**config.mk**
```make
export PLATFORM = ihp-sg13g2
export DESIGN_NAME = clock_divider_flat
export DESIGN_NICKNAME = d
export VERILOG_FILES = /design/src/rtl/clock_divider_if.sv /design/src/rtl/clock_divider.sv /design/src/flat_wrapper.sv
export SDC_FILE = /design/constraint.sdc
export NUM_CORES = 1
export LEC_CHECK = 0
export BUFFER_PORTS_ARGS = -buffer_cell sg13g2_buf_2
export CAP_MARGIN = 15
export CELL_PAD_IN_SITES_DETAIL_PLACEMENT = 0
export CELL_PAD_IN_SITES_GLOBAL_PLACEMENT = 2
export CORE_MARGIN = 18
export CORE_UTILIZATION = 26
export DETAILED_ROUTE_END_ITERATION = 6
export HOLD_SLACK_MARGIN = 0.05
export PLACE_DENSITY_LB_ADDON = 0.1
export SLEW_MARGIN = 15
export SYNTH_ARGS = -nofsm -noshare
export SYNTH_HDL_FRONTEND = slang
export SYNTH_SLANG_ARGS = --single-unit
```
**constraint.sdc**
```tcl
create_clock -name clk -period 2.1 [get_ports clk]
set_input_delay 0.42 -clock clk [delete_from_list [all_inputs] [get_ports clk]]
set_output_delay 0.42 -clock clk [all_outputs]
set_load 0.02 [all_outputs]
```
**src/rtl/clock_divider_if.sv**
```systemverilog
// Output bundle of the timebase: divided square-wave clocks and time-of-day counts.
// The divider drives it through the master modport; consumers use the slave modport.
`timescale 1ns/1ps
interface clock_divider_if;
  logic       D_2us_clk;
  logic       D_1ms_clk;
  logic       D_1s_clk;
  logic       D_1m_clk;
  logic       D_1h_clk;
  logic       D_1d_clk;
  logic [5:0] clk_1s_count;
  logic [5:0] clk_1m_count;
  logic [4:0] clk_1h_count;
  logic [9:0] clk_1d_count;

  modport master (
    output D_2us_clk, D_1ms_clk, D_1s_clk, D_1m_clk, D_1h_clk, D_1d_clk,
    output clk_1s_count, clk_1m_count, clk_1h_count, clk_1d_count
  );

  modport slave (
    input D_2us_clk, D_1ms_clk, D_1s_clk, D_1m_clk, D_1h_clk, D_1d_clk,
    input clk_1s_count, clk_1m_count, clk_1h_count, clk_1d_count
  );
endinterface

```
**src/rtl/clock_divider.sv**
```systemverilog
// Free-running timebase: cascaded prescalers to 2 us / 1 ms / 1 s, then a binary
// sec/min/hour/day counter, with registered 50%-duty divided clocks at every level.
`timescale 1ns/1ps
module clock_divider #(
  parameter int unsigned DIV_2US = 100,
  parameter int unsigned DIV_1MS = 500,
  parameter int unsigned DIV_1S  = 1000
) (
  input  logic             clk,
  input  logic             x_clr,
  clock_divider_if.master  bus
);

  localparam int unsigned P2_W = (DIV_2US > 1) ? $clog2(DIV_2US) : 1;
  localparam int unsigned PM_W = (DIV_1MS > 1) ? $clog2(DIV_1MS) : 1;
  localparam int unsigned PS_W = (DIV_1S  > 1) ? $clog2(DIV_1S)  : 1;

  localparam logic [P2_W-1:0] P2_MAX  = P2_W'(DIV_2US - 1);
  localparam logic [P2_W-1:0] P2_HALF = P2_W'(DIV_2US / 2);
  localparam logic [P2_W-1:0] P2_ONE  = P2_W'(1);
  localparam logic [PM_W-1:0] PM_MAX  = PM_W'(DIV_1MS - 1);
  localparam logic [PM_W-1:0] PM_HALF = PM_W'(DIV_1MS / 2);
  localparam logic [PM_W-1:0] PM_ONE  = PM_W'(1);
  localparam logic [PS_W-1:0] PS_MAX  = PS_W'(DIV_1S - 1);
  localparam logic [PS_W-1:0] PS_HALF = PS_W'(DIV_1S / 2);
  localparam logic [PS_W-1:0] PS_ONE  = PS_W'(1);

  logic [P2_W-1:0] p2_q, p2_d;
  logic [PM_W-1:0] pm_q, pm_d;
  logic [PS_W-1:0] ps_q, ps_d;
  logic [5:0]      sec_q, sec_d;
  logic [5:0]      min_q, min_d;
  logic [4:0]      hr_q, hr_d;
  logic [9:0]      day_q, day_d;
  logic            d2us_q, d2us_d;
  logic            d1ms_q, d1ms_d;
  logic            d1s_q, d1s_d;
  logic            d1m_q, d1m_d;
  logic            d1h_q, d1h_d;
  logic            d1d_q, d1d_d;

  logic tick_2us_s, tick_1ms_s, tick_1s_s, tick_1m_s, tick_1h_s, tick_1d_s;

  // Next-state of the whole cascade; every carry of one chain lands on the same edge.
  always_comb begin
    tick_2us_s = (p2_q == P2_MAX);
    tick_1ms_s = tick_2us_s && (pm_q == PM_MAX);
    tick_1s_s  = tick_1ms_s && (ps_q == PS_MAX);
    tick_1m_s  = tick_1s_s  && (sec_q == 6'd59);
    tick_1h_s  = tick_1m_s  && (min_q == 6'd59);
    tick_1d_s  = tick_1h_s  && (hr_q == 5'd23);

    p2_d  = tick_2us_s ? '0 : p2_q + P2_ONE;
    pm_d  = tick_1ms_s ? '0 : (tick_2us_s ? pm_q + PM_ONE : pm_q);
    ps_d  = tick_1s_s  ? '0 : (tick_1ms_s ? ps_q + PS_ONE : ps_q);
    sec_d = tick_1m_s  ? 6'd0 : (tick_1s_s ? sec_q + 6'd1 : sec_q);
    min_d = tick_1h_s  ? 6'd0 : (tick_1m_s ? min_q + 6'd1 : min_q);
    hr_d  = tick_1d_s  ? 5'd0 : (tick_1h_s ? hr_q + 5'd1 : hr_q);
    day_d = tick_1d_s  ? day_q + 10'd1 : day_q;

    // Divided clocks follow the next counter value so they register alongside it.
    d2us_d = (p2_d >= P2_HALF);
    d1ms_d = (pm_d >= PM_HALF);
    d1s_d  = (ps_d >= PS_HALF);
    d1m_d  = (sec_d >= 6'd30);
    d1h_d  = (min_d >= 6'd30);
    d1d_d  = (hr_d >= 5'd12);
  end

  // State registers with asynchronous clear of every counter and divided clock.
  always_ff @(posedge clk or negedge x_clr) begin
    if (!x_clr) begin
      p2_q   <= '0;
      pm_q   <= '0;
      ps_q   <= '0;
      sec_q  <= 6'd0;
      min_q  <= 6'd0;
      hr_q   <= 5'd0;
      day_q  <= 10'd0;
      d2us_q <= 1'b0;
      d1ms_q <= 1'b0;
      d1s_q  <= 1'b0;
      d1m_q  <= 1'b0;
      d1h_q  <= 1'b0;
      d1d_q  <= 1'b0;
    end else begin
      p2_q   <= p2_d;
      pm_q   <= pm_d;
      ps_q   <= ps_d;
      sec_q  <= sec_d;
      min_q  <= min_d;
      hr_q   <= hr_d;
      day_q  <= day_d;
      d2us_q <= d2us_d;
      d1ms_q <= d1ms_d;
      d1s_q  <= d1s_d;
      d1m_q  <= d1m_d;
      d1h_q  <= d1h_d;
      d1d_q  <= d1d_d;
    end
  end

  assign bus.D_2us_clk    = d2us_q;
  assign bus.D_1ms_clk    = d1ms_q;
  assign bus.D_1s_clk     = d1s_q;
  assign bus.D_1m_clk     = d1m_q;
  assign bus.D_1h_clk     = d1h_q;
  assign bus.D_1d_clk     = d1d_q;
  assign bus.clk_1s_count = sec_q;
  assign bus.clk_1m_count = min_q;
  assign bus.clk_1h_count = hr_q;
  assign bus.clk_1d_count = day_q;

endmodule

```
**src/flat_wrapper.sv**
```systemverilog
// flat-port wrapper written by rule: the top's interface ports become plain ports
module clock_divider_flat 
#(
  parameter int unsigned DIV_2US = 100,
  parameter int unsigned DIV_1MS = 500,
  parameter int unsigned DIV_1S  = 1000
)
  (clk, x_clr, bus_D_2us_clk, bus_D_1ms_clk, bus_D_1s_clk, bus_D_1m_clk, bus_D_1h_clk, bus_D_1d_clk, bus_clk_1s_count, bus_clk_1m_count, bus_clk_1h_count, bus_clk_1d_count);
  clock_divider_if bus_i ();
  input  logic clk;
  input  logic x_clr;
  output wire logic [$bits(bus_i.D_2us_clk)-1:0] bus_D_2us_clk;
  output wire logic [$bits(bus_i.D_1ms_clk)-1:0] bus_D_1ms_clk;
  output wire logic [$bits(bus_i.D_1s_clk)-1:0] bus_D_1s_clk;
  output wire logic [$bits(bus_i.D_1m_clk)-1:0] bus_D_1m_clk;
  output wire logic [$bits(bus_i.D_1h_clk)-1:0] bus_D_1h_clk;
  output wire logic [$bits(bus_i.D_1d_clk)-1:0] bus_D_1d_clk;
  output wire logic [$bits(bus_i.clk_1s_count)-1:0] bus_clk_1s_count;
  output wire logic [$bits(bus_i.clk_1m_count)-1:0] bus_clk_1m_count;
  output wire logic [$bits(bus_i.clk_1h_count)-1:0] bus_clk_1h_count;
  output wire logic [$bits(bus_i.clk_1d_count)-1:0] bus_clk_1d_count;
  assign bus_D_2us_clk = bus_i.D_2us_clk;
  assign bus_D_1ms_clk = bus_i.D_1ms_clk;
  assign bus_D_1s_clk = bus_i.D_1s_clk;
  assign bus_D_1m_clk = bus_i.D_1m_clk;
  assign bus_D_1h_clk = bus_i.D_1h_clk;
  assign bus_D_1d_clk = bus_i.D_1d_clk;
  assign bus_clk_1s_count = bus_i.clk_1s_count;
  assign bus_clk_1m_count = bus_i.clk_1m_count;
  assign bus_clk_1h_count = bus_i.clk_1h_count;
  assign bus_clk_1d_count = bus_i.clk_1d_count;
  clock_divider #(.DIV_2US(DIV_2US), .DIV_1MS(DIV_1MS), .DIV_1S(DIV_1S)) u_core (.clk(clk), .x_clr(x_clr), .bus(bus_i));
endmodule
```
==> results of run 1 <==
==> kinds of logic after synthesis <==
kind of cell | Yosys count
AOI/OAI and AO/OA | 41
xor gates and xnor gates | 34
buffers and inverters | 24
DFF | 59
muxes | 1
and+or+nand+nor | 128
==> stage by stage <==
step           hold slack [ps]  instances  power (mW)  util, %  setup slack (ps)
6_report                 278.6        363       3.113    32.48             495.0
5_1_grt                  296.2        363       3.205    32.48             242.9
4_1_cts                  283.2        363       3.148    32.48             428.8
3_5_place_dp             272.8        341       1.548    28.53             448.5
3_3_place_gp             270.6        341       1.548    28.53             439.1
2_1_floorplan            270.7        287       1.528        -             654.8
==> how the worst max path moves through the flow <==
| stage | start | end | slack [ps] | cells after the start |
|---|---|---|---|---|
| floorplan | u_core.p2_q[0] | u_core.bus.clk_1d_count[9] | 650 | 7 |
| global placement | u_core.bus.clk_1m_count[3] | u_core.bus.clk_1d_count[2] | 440 | 7 |
| detailed placement | u_core.bus.clk_1m_count[3] | u_core.bus.clk_1d_count[2] | 450 | 7 |
| CTS | u_core.bus.clk_1m_count[3] | u_core.bus.clk_1d_count[2] | 430 | 7 |
| global route | u_core.bus.clk_1m_count[3] | u_core.bus.clk_1d_count[2] | 240 | 7 |
| finish | u_core.bus.clk_1s_count[5] | u_core.bus.clk_1d_count[2] | 490 | 7 |
==> registers in the layout, indices dropped and copies added (netlist names) <==
signal,count
u_core.bus.D_1d_clk,1
u_core.bus.D_1ms_clk,1
u_core.bus.D_1s_clk,1
u_core.bus.D_1m_clk,1
u_core.bus.clk_1d_count,10
u_core.pm_q,9
u_core.bus.D_1h_clk,1
u_core.bus.clk_1m_count,6
u_core.bus.clk_1s_count,6
u_core.p2_q,7
u_core.bus.clk_1h_count,5
u_core.bus.D_2us_clk,1
u_core.ps_q,10
==> where the power goes <==
group	switching, mW	total [mW]	internal [mW]
Sequential	0	1.51	1.51
Clock	0.434	1.58	1.14
Combinational	0.0160	0.0198	0.00381
==> area by class of cell <==
type | instances | area [um^2]
fill | 1305 | 13280
timing repair buffer | 59 | 489.9
sequential | 59 | 2890
multi-input combinational | 204 | 2128
clock inverter | 5 | 27.22
inverter | 19 | 103.4
clock buffer | 17 | 749.3
==> layer usage <==
metal	GRT usage (%)	share of wire, %	vias up
Metal1	-	-	1182
Metal2	11.56	55	976
Metal3	6.922	45	2
Metal4	0	0.16	0
Metal5	0	0	-
==> cells in the final DEF, fill, tap and decap left out, drive strengths merged <==
master,n
nand3b,3
nor3,13
xnor2,21
buf,76
and3,3
a21o,5
or2,4
inv,24
nand2b,8
nand4,11
or3,2
dfrbpq,59
and2,6
a22oi,4
xor2,13
nor4,10
nand2,24
a21oi,7
and4,1
a221oi,1
mux2,1
nor2b,6
nor2,21
o21ai,24
nand3,16
==> results.md, run 1 <==
- Hold-critical path depth: 1
- Number of optimization iterations in the first detailed-route pass: 4
- Ordered cell list for the critical path: nand3_1 -> nor3_1 -> nand3_1 -> or3_1 -> buf_1 -> nor3_1 -> xor2_1
- Total half-perimeter wirelength after legalization and detailed placement: 6.900 mm
- Critical path start-end classification: reg -> reg
- Warnings from Yosys: 1
- Layout area overhead: 23.46%
- Fmax: 0.6230 GHz
- Failing checks: fanout limit
- Global placement routability congestion: 0.4472
- Share of layout cells above drive strength 1: 16.25%
- Multiplexer share of the synthesized area: 0.3506%
- Routed length on Metal4: 15 um
- Setup repair after global routing missed its margin: false
- Cts bufs inserted: 17
- Worst reg2reg endpoint: u_core.bus.clk_1d_count[2]
- Well tap count: 0
- Wl on Metal2: 5.184 mm
- Routed WL per cell: 25.92 um
- Xor/xnor share of the synthesized area: 9.537%
- Global route overflow: 0
- Top cells by instance count after synthesis: dfrbpq_1 (59), o21ai_1 (24), nand2_1 (21), nor2_1 (21), xnor2_1 (21)
- Placed cell area: 5612 um^2
- Largest area contributor in the netlist: dfrbpq_1
- Final total negative setup slack: 0 ps
- Detailed-route DRC error count: 0
- Clock-pin slew of the registers on the worst-case setup and hold paths: 30 ps
- Buffer depth of the longest clock path: 2
- Cell Area, Synth: 5175 um^2
- Endpoints failing hold: 0
- Number of buffers added to fix hold violations after cts: 0
- Count of unique library cells instantiated by Yosys: 30
- Max-fanout violation count: 1
- Final critical-path share of the clock period: 76.43%
- Via/cell ratio: 5.950
- Effective utilization at floorplan: 26.31%
- Largest family of logic cells by synthesized area: simple AND/OR/NAND/NOR gates
- Post-synthesis area per instance: 18.03 um^2
- Type of origin of the critical path: flip-flop
- P_leak: 864.0 nW
- First-pass GRT wire length: 15.63 mm
- Cell family contributing the most delay on the critical path: simple AND/OR/NAND/NOR gates
- Critical path data required time: 2270 ps
- Commonest register cell after synthesis: dfrbpq_1
- Die X: 177.1 um
- Clock root cell: buf_8
- Endpoint, Worst Hold: u_core.bus.clk_1d_count[9]
- Aggregate routed wire length: 9.410 mm
- Critical-path top delay cell: or3_1
- Cell Rows: 37
- R2r worst-path depth: 7
- Number of placed I/O pins: 35
- Launch point of the worst reg-to-reg path: u_core.bus.clk_1s_count[5]
- Power density over cell area: 487.4 nW/um^2
- Cell area after layout: 6389 um^2
- Area share of the leading cell type in the synthesized netlist: 55.86%
- Worst slew margin relative to its limit: 84.27%
- Mapped Nets: 289
- #FFs+latches synth: 59
- Number of max-slew violations in the final report: 0
- Critical hold path startpoint: u_core.bus.clk_1d_count[9]
- Worst min-delay path category: reg -> reg
- Final worst clock skew: 9.394 ps
- CP Max Fanout: 8
- Number of DRC markers after the initial detailed-route iteration: 112
- Number of setup buffers added after CTS: 0
- Buf+Inv Stages, Crit Path: 1
- Post-CTS sizing: 0
- Worst-margin pin slew: 394.4 ps
- Antenna-violating nets left: 0
- Die area: 31360 um^2
- Max_cap viols: 0
- Shortest period the worst path allows: 1605 ps
- Core ar.: 19670 um^2
- Share of the yosys chip area belonging to registers: 55.86%
- Height of the die: 177.1 um
- Antenna violations before repair: 0
- H-tree depth: 4
- Ant. Diodes: 0
- Input/output buffers: 34
- R2R Setup Slk: 490 ps
- Top-count cell post-synth: dfrbpq_1
- Routed wire length on Metal3: 4.211 mm
- Synth Instances: 287
- Pin count of the biggest net entering global routing: 17
- Count of vias placed by the detailed router: 2160
- Vias in the first global route: 2384
- Worst voltage drop across the vdd grid: 3.511 mV
- Crit path DAT: 1780 ps
- CP max stage delay: 270 ps
- Cell types with the largest area share after synthesis: dfrbpq_1 (56%), xnor2_1 (5.9%), o21ai_1 (4.2%)
- Final-report setup violation count: 0
- Basic-gate share of the synthesized area counting and, or, nand and nor cells: 23.46%
- Compound-cell area share of the yosys netlist: 7.781%
- Total routing usage reported by global routing: 4.488%
- Later-pin clock latency in the skew report: 290 ps
- Element type at the critical path end: flip-flop
- Sinks on the clock net: 59
- CTS tree: built
- Final-stage net count: 362
- Result of the run: finished, violations left
No activity file was read; power rests on OpenSTA's default activity.
==> run 2, diff against run 1 <==
==> constraint.sdc (replaced) <==
create_clock -name clk -period 1.65 [get_ports clk]
set_input_delay 0.33 -clock clk [delete_from_list [all_inputs] [get_ports clk]]
set_output_delay 0.33 -clock clk [all_outputs]
set_load 0.02 [all_outputs]
==> run 2 against run 1 <==
Net effect:
- the flow still finishes with violations (fanout limit)
- sequential share of layout area fell by 1.1 points
- via count is 3.7% higher
- critical path type unchanged
- clock power rose by 27%
- maximum frequency grew 8.5%
- sequential power is 28% higher
- critical path depth is the same
- total power grew 27%
- first-iteration DRC count shrank 46%
- sequential cell count unchanged
- hold slack is essentially flat
- register-to-register slack worse by 320 ps
==> results.md, run 2 (synthesized netlist as in run 1, its figures left out) <==
- Result of the run: finished, violations left
- Failing checks: fanout limit
- Core ar.: 19670 um^2 (unchanged)
- Global placement routability congestion: 0.4476 (about the same)
- Post-CTS sizing: 0 (unchanged)
- Power dissipated by switching net loads: 0.5746 mW (+28%)
- Routed WL per cell: 24.95 um (-3.8%)
- Total routing usage reported by global routing: 4.510% (+0.022 points)
- Critical path start-end classification: reg -> reg
- Combinational cell fraction of total power: 0.7% (about the same)
- Fmax: 0.6762 GHz (+8.5%)
- Final critical-path share of the clock period: 89.63% (+13 points)
- Total half-perimeter wirelength after legalization and detailed placement: 7.220 mm (+4.6%)
- Clock root cell: buf_8
- Input/output buffers: 34 (unchanged)
- Power density over cell area: 605.2 nW/um^2 (+24%)
- Fraction of power spent switching nets: 14.50% (+0.031 points)
- Worst reg2reg endpoint: u_core.bus.clk_1d_count[6]
- Final-stage net count: 382 (+5.5%)
- Critical path data required time: 1810 ps (-460 ps)
- Ant. Diodes: 0 (unchanged)
- Antenna violations before repair: 0 (unchanged)
- P_leak: 856.4 nW (-0.88%)
- Internal power: 3.388 mW (+27%)
- Routed wire length on Metal3: 4.374 mm (+3.9%)
- Die area: 31360 um^2 (unchanged)
- Worst slew margin relative to its limit: 90.60% (+6.3 points)
- Later-pin clock latency in the skew report: 290 ps (about the same)
- Well tap count: 0 (unchanged)
- Hold-critical path depth: 1 (unchanged)
- Final-report setup violation count: 0 (unchanged)
- Fraction of power consumed by sequential logic: 48.6% (about the same)
- R2R Setup Slk: 170 ps (-320 ps)
- Final Util: 33.29% (+0.81 points)
- Element type at the critical path end: flip-flop
- Aggregate routed wire length: 9.556 mm (+1.6%)
- CP Max Fanout: 6 (-2)
- Endpoint, Worst Hold: u_core.bus.clk_1d_count[9]
- Detailed-route DRC error count: 0 (unchanged)
- Height of the die: 177.1 um (unchanged)
- Pin count of the biggest net entering global routing: 17 (unchanged)
- Worst voltage drop across the vdd grid: 8.045 mV (+130%)
- Global route overflow: 0 (unchanged)
- Final total negative setup slack: 0 ps (unchanged)
- Critical hold path startpoint: u_core.bus.clk_1d_count[9]
- Worst min-delay path category: reg -> reg
- Buffer depth of the longest clock path: 2 (unchanged)
- Max_cap viols: 0 (unchanged)
- Worst-margin pin slew: 235.8 ps (-158.6 ps)
- Clock-pin slew of the registers on the worst-case setup and hold paths: 30 ps (about the same)
- Type of origin of the critical path: flip-flop
- Endpoints failing hold: 0 (unchanged)
- Effective utilization at floorplan: 26.31% (unchanged)
- Wl on Metal2: 5.176 mm (-0.15%)
- Setup repair after global routing missed its margin: false
- Count of vias placed by the detailed router: 2240 (+3.7%)
- Via/cell ratio: 5.849 (-1.7%)
- Routed length on Metal4: 5 um (-67%)
- Overall power after layout: 3.963 mW (+27%)
- CTS tree: built
- H-tree depth: 4 (unchanged)
- Number of max-slew violations in the final report: 0 (unchanged)
- Final worst clock skew: 5.252 ps (-4.142 ps)
- Number of buffers added to fix hold violations after cts: 0 (unchanged)
- First-pass GRT wire length: 15.91 mm (+1.8%)
- Number of optimization iterations in the first detailed-route pass: 4 (unchanged)
- Clock share of power: 50.7% (about the same)
- Share of layout cells above drive strength 1: 16.71% (+0.46 points)
- PnR worst setup slack: 171.1 ps (-323.9 ps)
- Launch point of the worst reg-to-reg path: u_core.ps_q[5]
- Sinks on the clock net: 59 (unchanged)
- Most common cell after layout, fill and taps aside: dfrbpq_1
- Cts bufs inserted: 17 (unchanged)
- Most frequent cells in the layout: dfrbpq_1 (59), buf_1 (40), buf_2 (38), inv_1 (24), o21ai_1 (24)
- Number of DRC markers after the initial detailed-route iteration: 60 (-46%)
- Post-Place Setup Slack: 30.72 ps (-417.8 ps)
- Die X: 177.1 um (unchanged)
- Cell Rows: 37 (unchanged)
- Layout area overhead: 26.54%
- Antenna-violating nets left: 0 (unchanged)
- Number of placed I/O pins: 35 (unchanged)
- Max-fanout violation count: 1 (unchanged)
- Number of setup buffers added after CTS: 0 (unchanged)
- Shortest period the worst path allows: 1479 ps (-126.1 ps)
- Vias in the first global route: 2485 (+4.2%)
- Crit path DAT: 1640 ps (-140 ps)
- R2r worst-path depth: 7 (unchanged)
## run 2: changes by cell type in the layout (fill, tap and decap cells not counted), sizes merged
| cell | change |
|---|---|
| buf | +20 |
## run 2: worst max path at each step
stage	startpoint	end	slack, ps
after floorplan	u_core.p2_q[0]	u_core.bus.clk_1d_count[9]	200
after global placement	u_core.ps_q[7]	u_core.bus.clk_1d_count[7]	70
after detailed placement	u_core.ps_q[7]	u_core.bus.clk_1d_count[6]	30
after CTS	u_core.ps_q[7]	u_core.bus.clk_1d_count[6]	30
after global routing	u_core.ps_q[5]	u_core.bus.clk_1d_count[6]	1
final	u_core.ps_q[5]	u_core.bus.clk_1d_count[6]	170
## run 2: layout make-up
type,instances,area [um^2]
clock inverter,5,27.22
clock buffer,17,749.3
inverter,19,103.4
multi-input combinational,204,2128
timing repair buffer,79,649.6
fill,1282,13120
sequential,59,2890
## run 2: per-stage QoR
stage          hold slack (ps)  cells  cell area (um^2)
2_1_floorplan            270.7    287              5175
3_3_place_gp             265.8    359              5757
3_5_place_dp             275.0    359              5757
4_1_cts                  285.4    381              6534
5_1_grt                  290.7    383              6548
6_report                 278.4    383              6548
## run 2: worst max-delay path: stages, from the launching register on
cell	delay, ps
dfrbpq_1	220
nand4_1	180
nor4_2	220
nand3_1	140
or3_1	210
buf_1	110
nor3_1	140
xor2_1	130
## run 2: per-layer routing
layer / track usage (%) / up-vias / part of all wire [%]
Metal1: - / 1229 / -
Metal2: 11.13 / 1009 / 54
Metal3: 7.334 / 2 / 46
Metal4: 0 / 0 / 0.052
Metal5: 0 / - / 0
## run 2: power by group through the flow
stage / sequential (mW) / combinational, mW / clock, mW
floorplan: 1.94 / 0.0000270 / 0
global placement: 1.94 / 0.0275 / 0
detailed placement: 1.94 / 0.0277 / 0
CTS: 1.93 / 0.0276 / 2.06
global route: 1.93 / 0.0301 / 2.12
finish: 1.93 / 0.0261 / 2.01
==> run 3, diff against run 2 <==
--- a/config.mk
+++ b/config.mk
@@ -14,6 +14,7 @@
 export DETAILED_ROUTE_END_ITERATION = 6
 export HOLD_SLACK_MARGIN = 0.05
 export PLACE_DENSITY_LB_ADDON = 0.1
+export RECOVER_POWER = 50
 export SLEW_MARGIN = 15
 export SYNTH_ARGS = -nofsm -noshare
 export SYNTH_HDL_FRONTEND = slang
==> run 3 against run 2 <==
Net effect:
- the run still ends with fanout limit unresolved
- global-route usage unchanged
- utilization is 0.17 points lower
- clock power barely moved
- sequential cell count unchanged
- critical path depth unchanged
- maximum frequency shrank 0.71%
- largest power group unchanged
==> results.md, run 3 (synthesized netlist as in run 1, its figures left out) <==
- Result of the run: finished, violations left
- Failing checks: fanout limit
- Final critical-path share of the clock period: 90.28% (+0.65 points)
- Global placement routability congestion: 0.4476 (unchanged)
- Number of placed I/O pins: 35 (unchanged)
- Worst min-delay path category: reg -> reg
- Total half-perimeter wirelength after legalization and detailed placement: 7.220 mm (unchanged)
- Final-report setup violation count: 0 (unchanged)
- Destination of the critical timing path: u_core.bus.clk_1m_count[0]
- Launch point of the worst reg-to-reg path: u_core.ps_q[5]
- Well tap count: 0 (unchanged)
- Crit path DAT: 1650 ps (about the same)
- Later-pin clock latency in the skew report: 290 ps (about the same)
- H-tree depth: 4 (unchanged)
- Grt Metal4 use: 0% (unchanged)
- Clock share of power: 50.7% (about the same)
- Element type at the critical path end: flip-flop
- Sinks on the clock net: 59 (unchanged)
- Core ar.: 19670 um^2 (unchanged)
- Number of optimization iterations in the first detailed-route pass: 4 (unchanged)
- Worst slew margin relative to its limit: 89.84% (-0.76 points)
- Count of vias placed by the detailed router: 2251 (+0.49%)
- Type of origin of the critical path: flip-flop
- Number of max-slew violations in the final report: 0 (unchanged)
- Metal2 global-route usage: 11.13% (unchanged)
- Detailed-route DRC error count: 0 (unchanged)
- Clock root cell: buf_8
- R2R Setup Slk: 160 ps (about the same)
- Power dissipated by switching net loads: 0.5747 mW (about the same)
- Max_cap viols: 0 (unchanged)
- First-pass GRT wire length: 15.91 mm (unchanged)
- Input/output buffers: 34 (unchanged)
- Worst voltage drop across the vdd grid: 8.044 mV (about the same)
- Share of layout cells above drive strength 1: 12.79% (-3.9 points)
- Layout area overhead: 25.91%
- Filler Cell Count: 1291 (+0.70%)
- Effective utilization at floorplan: 26.31% (unchanged)
- Total area of sequential cells: 2890 um^2 (unchanged)
- Clock-pin slew of the registers on the worst-case setup and hold paths: 30 ps (about the same)
- Critical path data required time: 1810 ps (about the same)
- Final total negative setup slack: 0 ps (unchanged)
- Critical-path top delay cell: nor4_2
- Aggregate routed wire length: 9.520 mm (-0.38%)
- Buf+Inv Stages, Crit Path: 1 (unchanged)
- Fraction of power consumed by sequential logic: 48.6% (about the same)
- Cts bufs inserted: 17 (unchanged)
- Buffer depth of the longest clock path: 2 (unchanged)
- Pin count of the biggest net entering global routing: 17 (unchanged)
- Most common cell after layout, fill and taps aside: dfrbpq_1
- Fmax: 0.6713 GHz (-0.71%)
- R2r worst-path depth: 7 (unchanged)
- Number of buffers added to fix hold violations after cts: 0 (unchanged)
- Critical path start-end classification: reg -> reg
- CP startpoint: u_core.ps_q[5]
- Endpoints failing hold: 0 (unchanged)
- Power density over cell area: 608.0 nW/um^2 (+0.46%)
- Combinational cell fraction of total power: 0.6% (about the same)
- CP max stage delay: 230 ps (about the same)
- Number of setup buffers added after CTS: 0 (unchanged)
- Final worst clock skew: 5.248 ps (-0.004330 ps)
- Global route overflow: 0 (unchanged)
- Die area: 31360 um^2 (unchanged)
- Antenna violations before repair: 0 (unchanged)
- Depth of the critical timing path with buffers and inverters included: 7 (unchanged)
- Via/cell ratio: 5.877 (+0.49%)
- P_leak: 856.2 nW (about the same)
- Number of DRC markers after the initial detailed-route iteration: 68 (+13%)
- GRT busiest layer: Metal2
- Final-stage net count: 382 (unchanged)
- Cell family contributing the most delay on the critical path: simple AND/OR/NAND/NOR gates
- Internal power: 3.386 mW (about the same)
- CP Max Fanout: 7 (+1)
- Cell Rows: 37 (unchanged)
- Shortest period the worst path allows: 1490 ps (+10.64 ps)
- CTS tree: built
- Setup repair after global routing missed its margin: false
- Max-fanout violation count: 1 (unchanged)
- Height of the die: 177.1 um (unchanged)
- Most frequent cells in the layout: dfrbpq_1 (59), buf_1 (55), inv_1 (24), o21ai_1 (24), buf_2 (24)
- Ant. Diodes: 0 (unchanged)
- Metal3 Usage GRT: 7.334% (unchanged)
- Die X: 177.1 um (unchanged)
- Overall power after layout: 3.962 mW (about the same)
- Ordered cell list for the critical path: nand4_1 -> nor4_2 -> buf_1 -> and4_1 -> nand2_2 -> nor3_2 -> xor2_1
- Routed WL per cell: 24.86 um (-0.38%)
- Antenna-violating nets left: 0 (unchanged)
- Worst reg2reg endpoint: u_core.bus.clk_1m_count[0]
- Worst-margin pin slew: 254.8 ps (+19.05 ps)
- Multi-input gate area: 2128 um^2 (unchanged)
- Fraction of power spent switching nets: 14.51% (about the same)
- Vias in the first global route: 2485 (unchanged)
- Total routing usage reported by global routing: 4.510% (unchanged)
- Worst hold slack: 276.3 ps (-2.072 ps)
- Post-CTS sizing: 0 (unchanged)
run 3: worst min path at each step:
stage                                      end                        from  depth (start not counted)
finish              u_core.bus.clk_1d_count[9]  u_core.bus.clk_1d_count[9]                          1
floorplan                       u_core.ps_q[1]              u_core.ps_q[1]                          1
global route        u_core.bus.clk_1d_count[9]  u_core.bus.clk_1d_count[9]                          1
global placement    u_core.bus.clk_1d_count[9]  u_core.bus.clk_1d_count[9]                          1
detailed placement  u_core.bus.clk_1d_count[9]  u_core.bus.clk_1d_count[9]                          1
CTS                 u_core.bus.clk_1d_count[9]  u_core.bus.clk_1d_count[9]                          1
run 3: layout make-up:
class	instances	share of cell area, %
repair buffers	79	9.468
multi-input cells	204	32.66
clock inverters	5	0.4177
clock buffers	17	11.50
inverters	19	1.587
flip-flops and latches	59	44.36
run 3: through the flow:
stage | instance area [um^2] | std cells | utilization [%] | setup WS (ps)
final | 6516 | 383 | 33.12 | 160.4
after global routing | 6516 | 383 | 33.12 | 1.147
after CTS | 6534 | 381 | 33.22 | 25.91
after detailed placement | 5757 | 359 | 29.27 | 30.72
after global placement | 5757 | 359 | 29.27 | 74.45
after floorplan | 5175 | 287 | - | 204.8
run 3: layer usage:
| metal | vias up | part of all wire, % | wire [um] |
|---|---|---|---|
| Metal5 | - | 0 | 0 |
| Metal4 | 0 | 0.12 | 11 |
| Metal3 | 4 | 46 | 4384 |
| Metal2 | 1017 | 54 | 5124 |
| Metal1 | 1230 | - | - |
run 3: power groups by stage:
stage / clock [mW] / combinational (mW) / sequential, mW
2_1_floorplan: 0 / 0.0000270 / 1.94
3_3_place_gp: 0 / 0.0275 / 1.94
3_5_place_dp: 0 / 0.0277 / 1.94
4_1_cts: 2.06 / 0.0276 / 1.93
5_1_grt: 2.12 / 0.0282 / 1.93
6_report: 2.01 / 0.0243 / 1.93
run 3: worst reg2reg max path, delay by kind of cell, from the launching register on:
| family | cells | stage delay (ps) |
|---|---|---|
| buf+inv | 1 | 140 |
| simple gates | 5 | 880 |
| xor+xnor | 1 | 120 |
| flops | 1 | 220 |
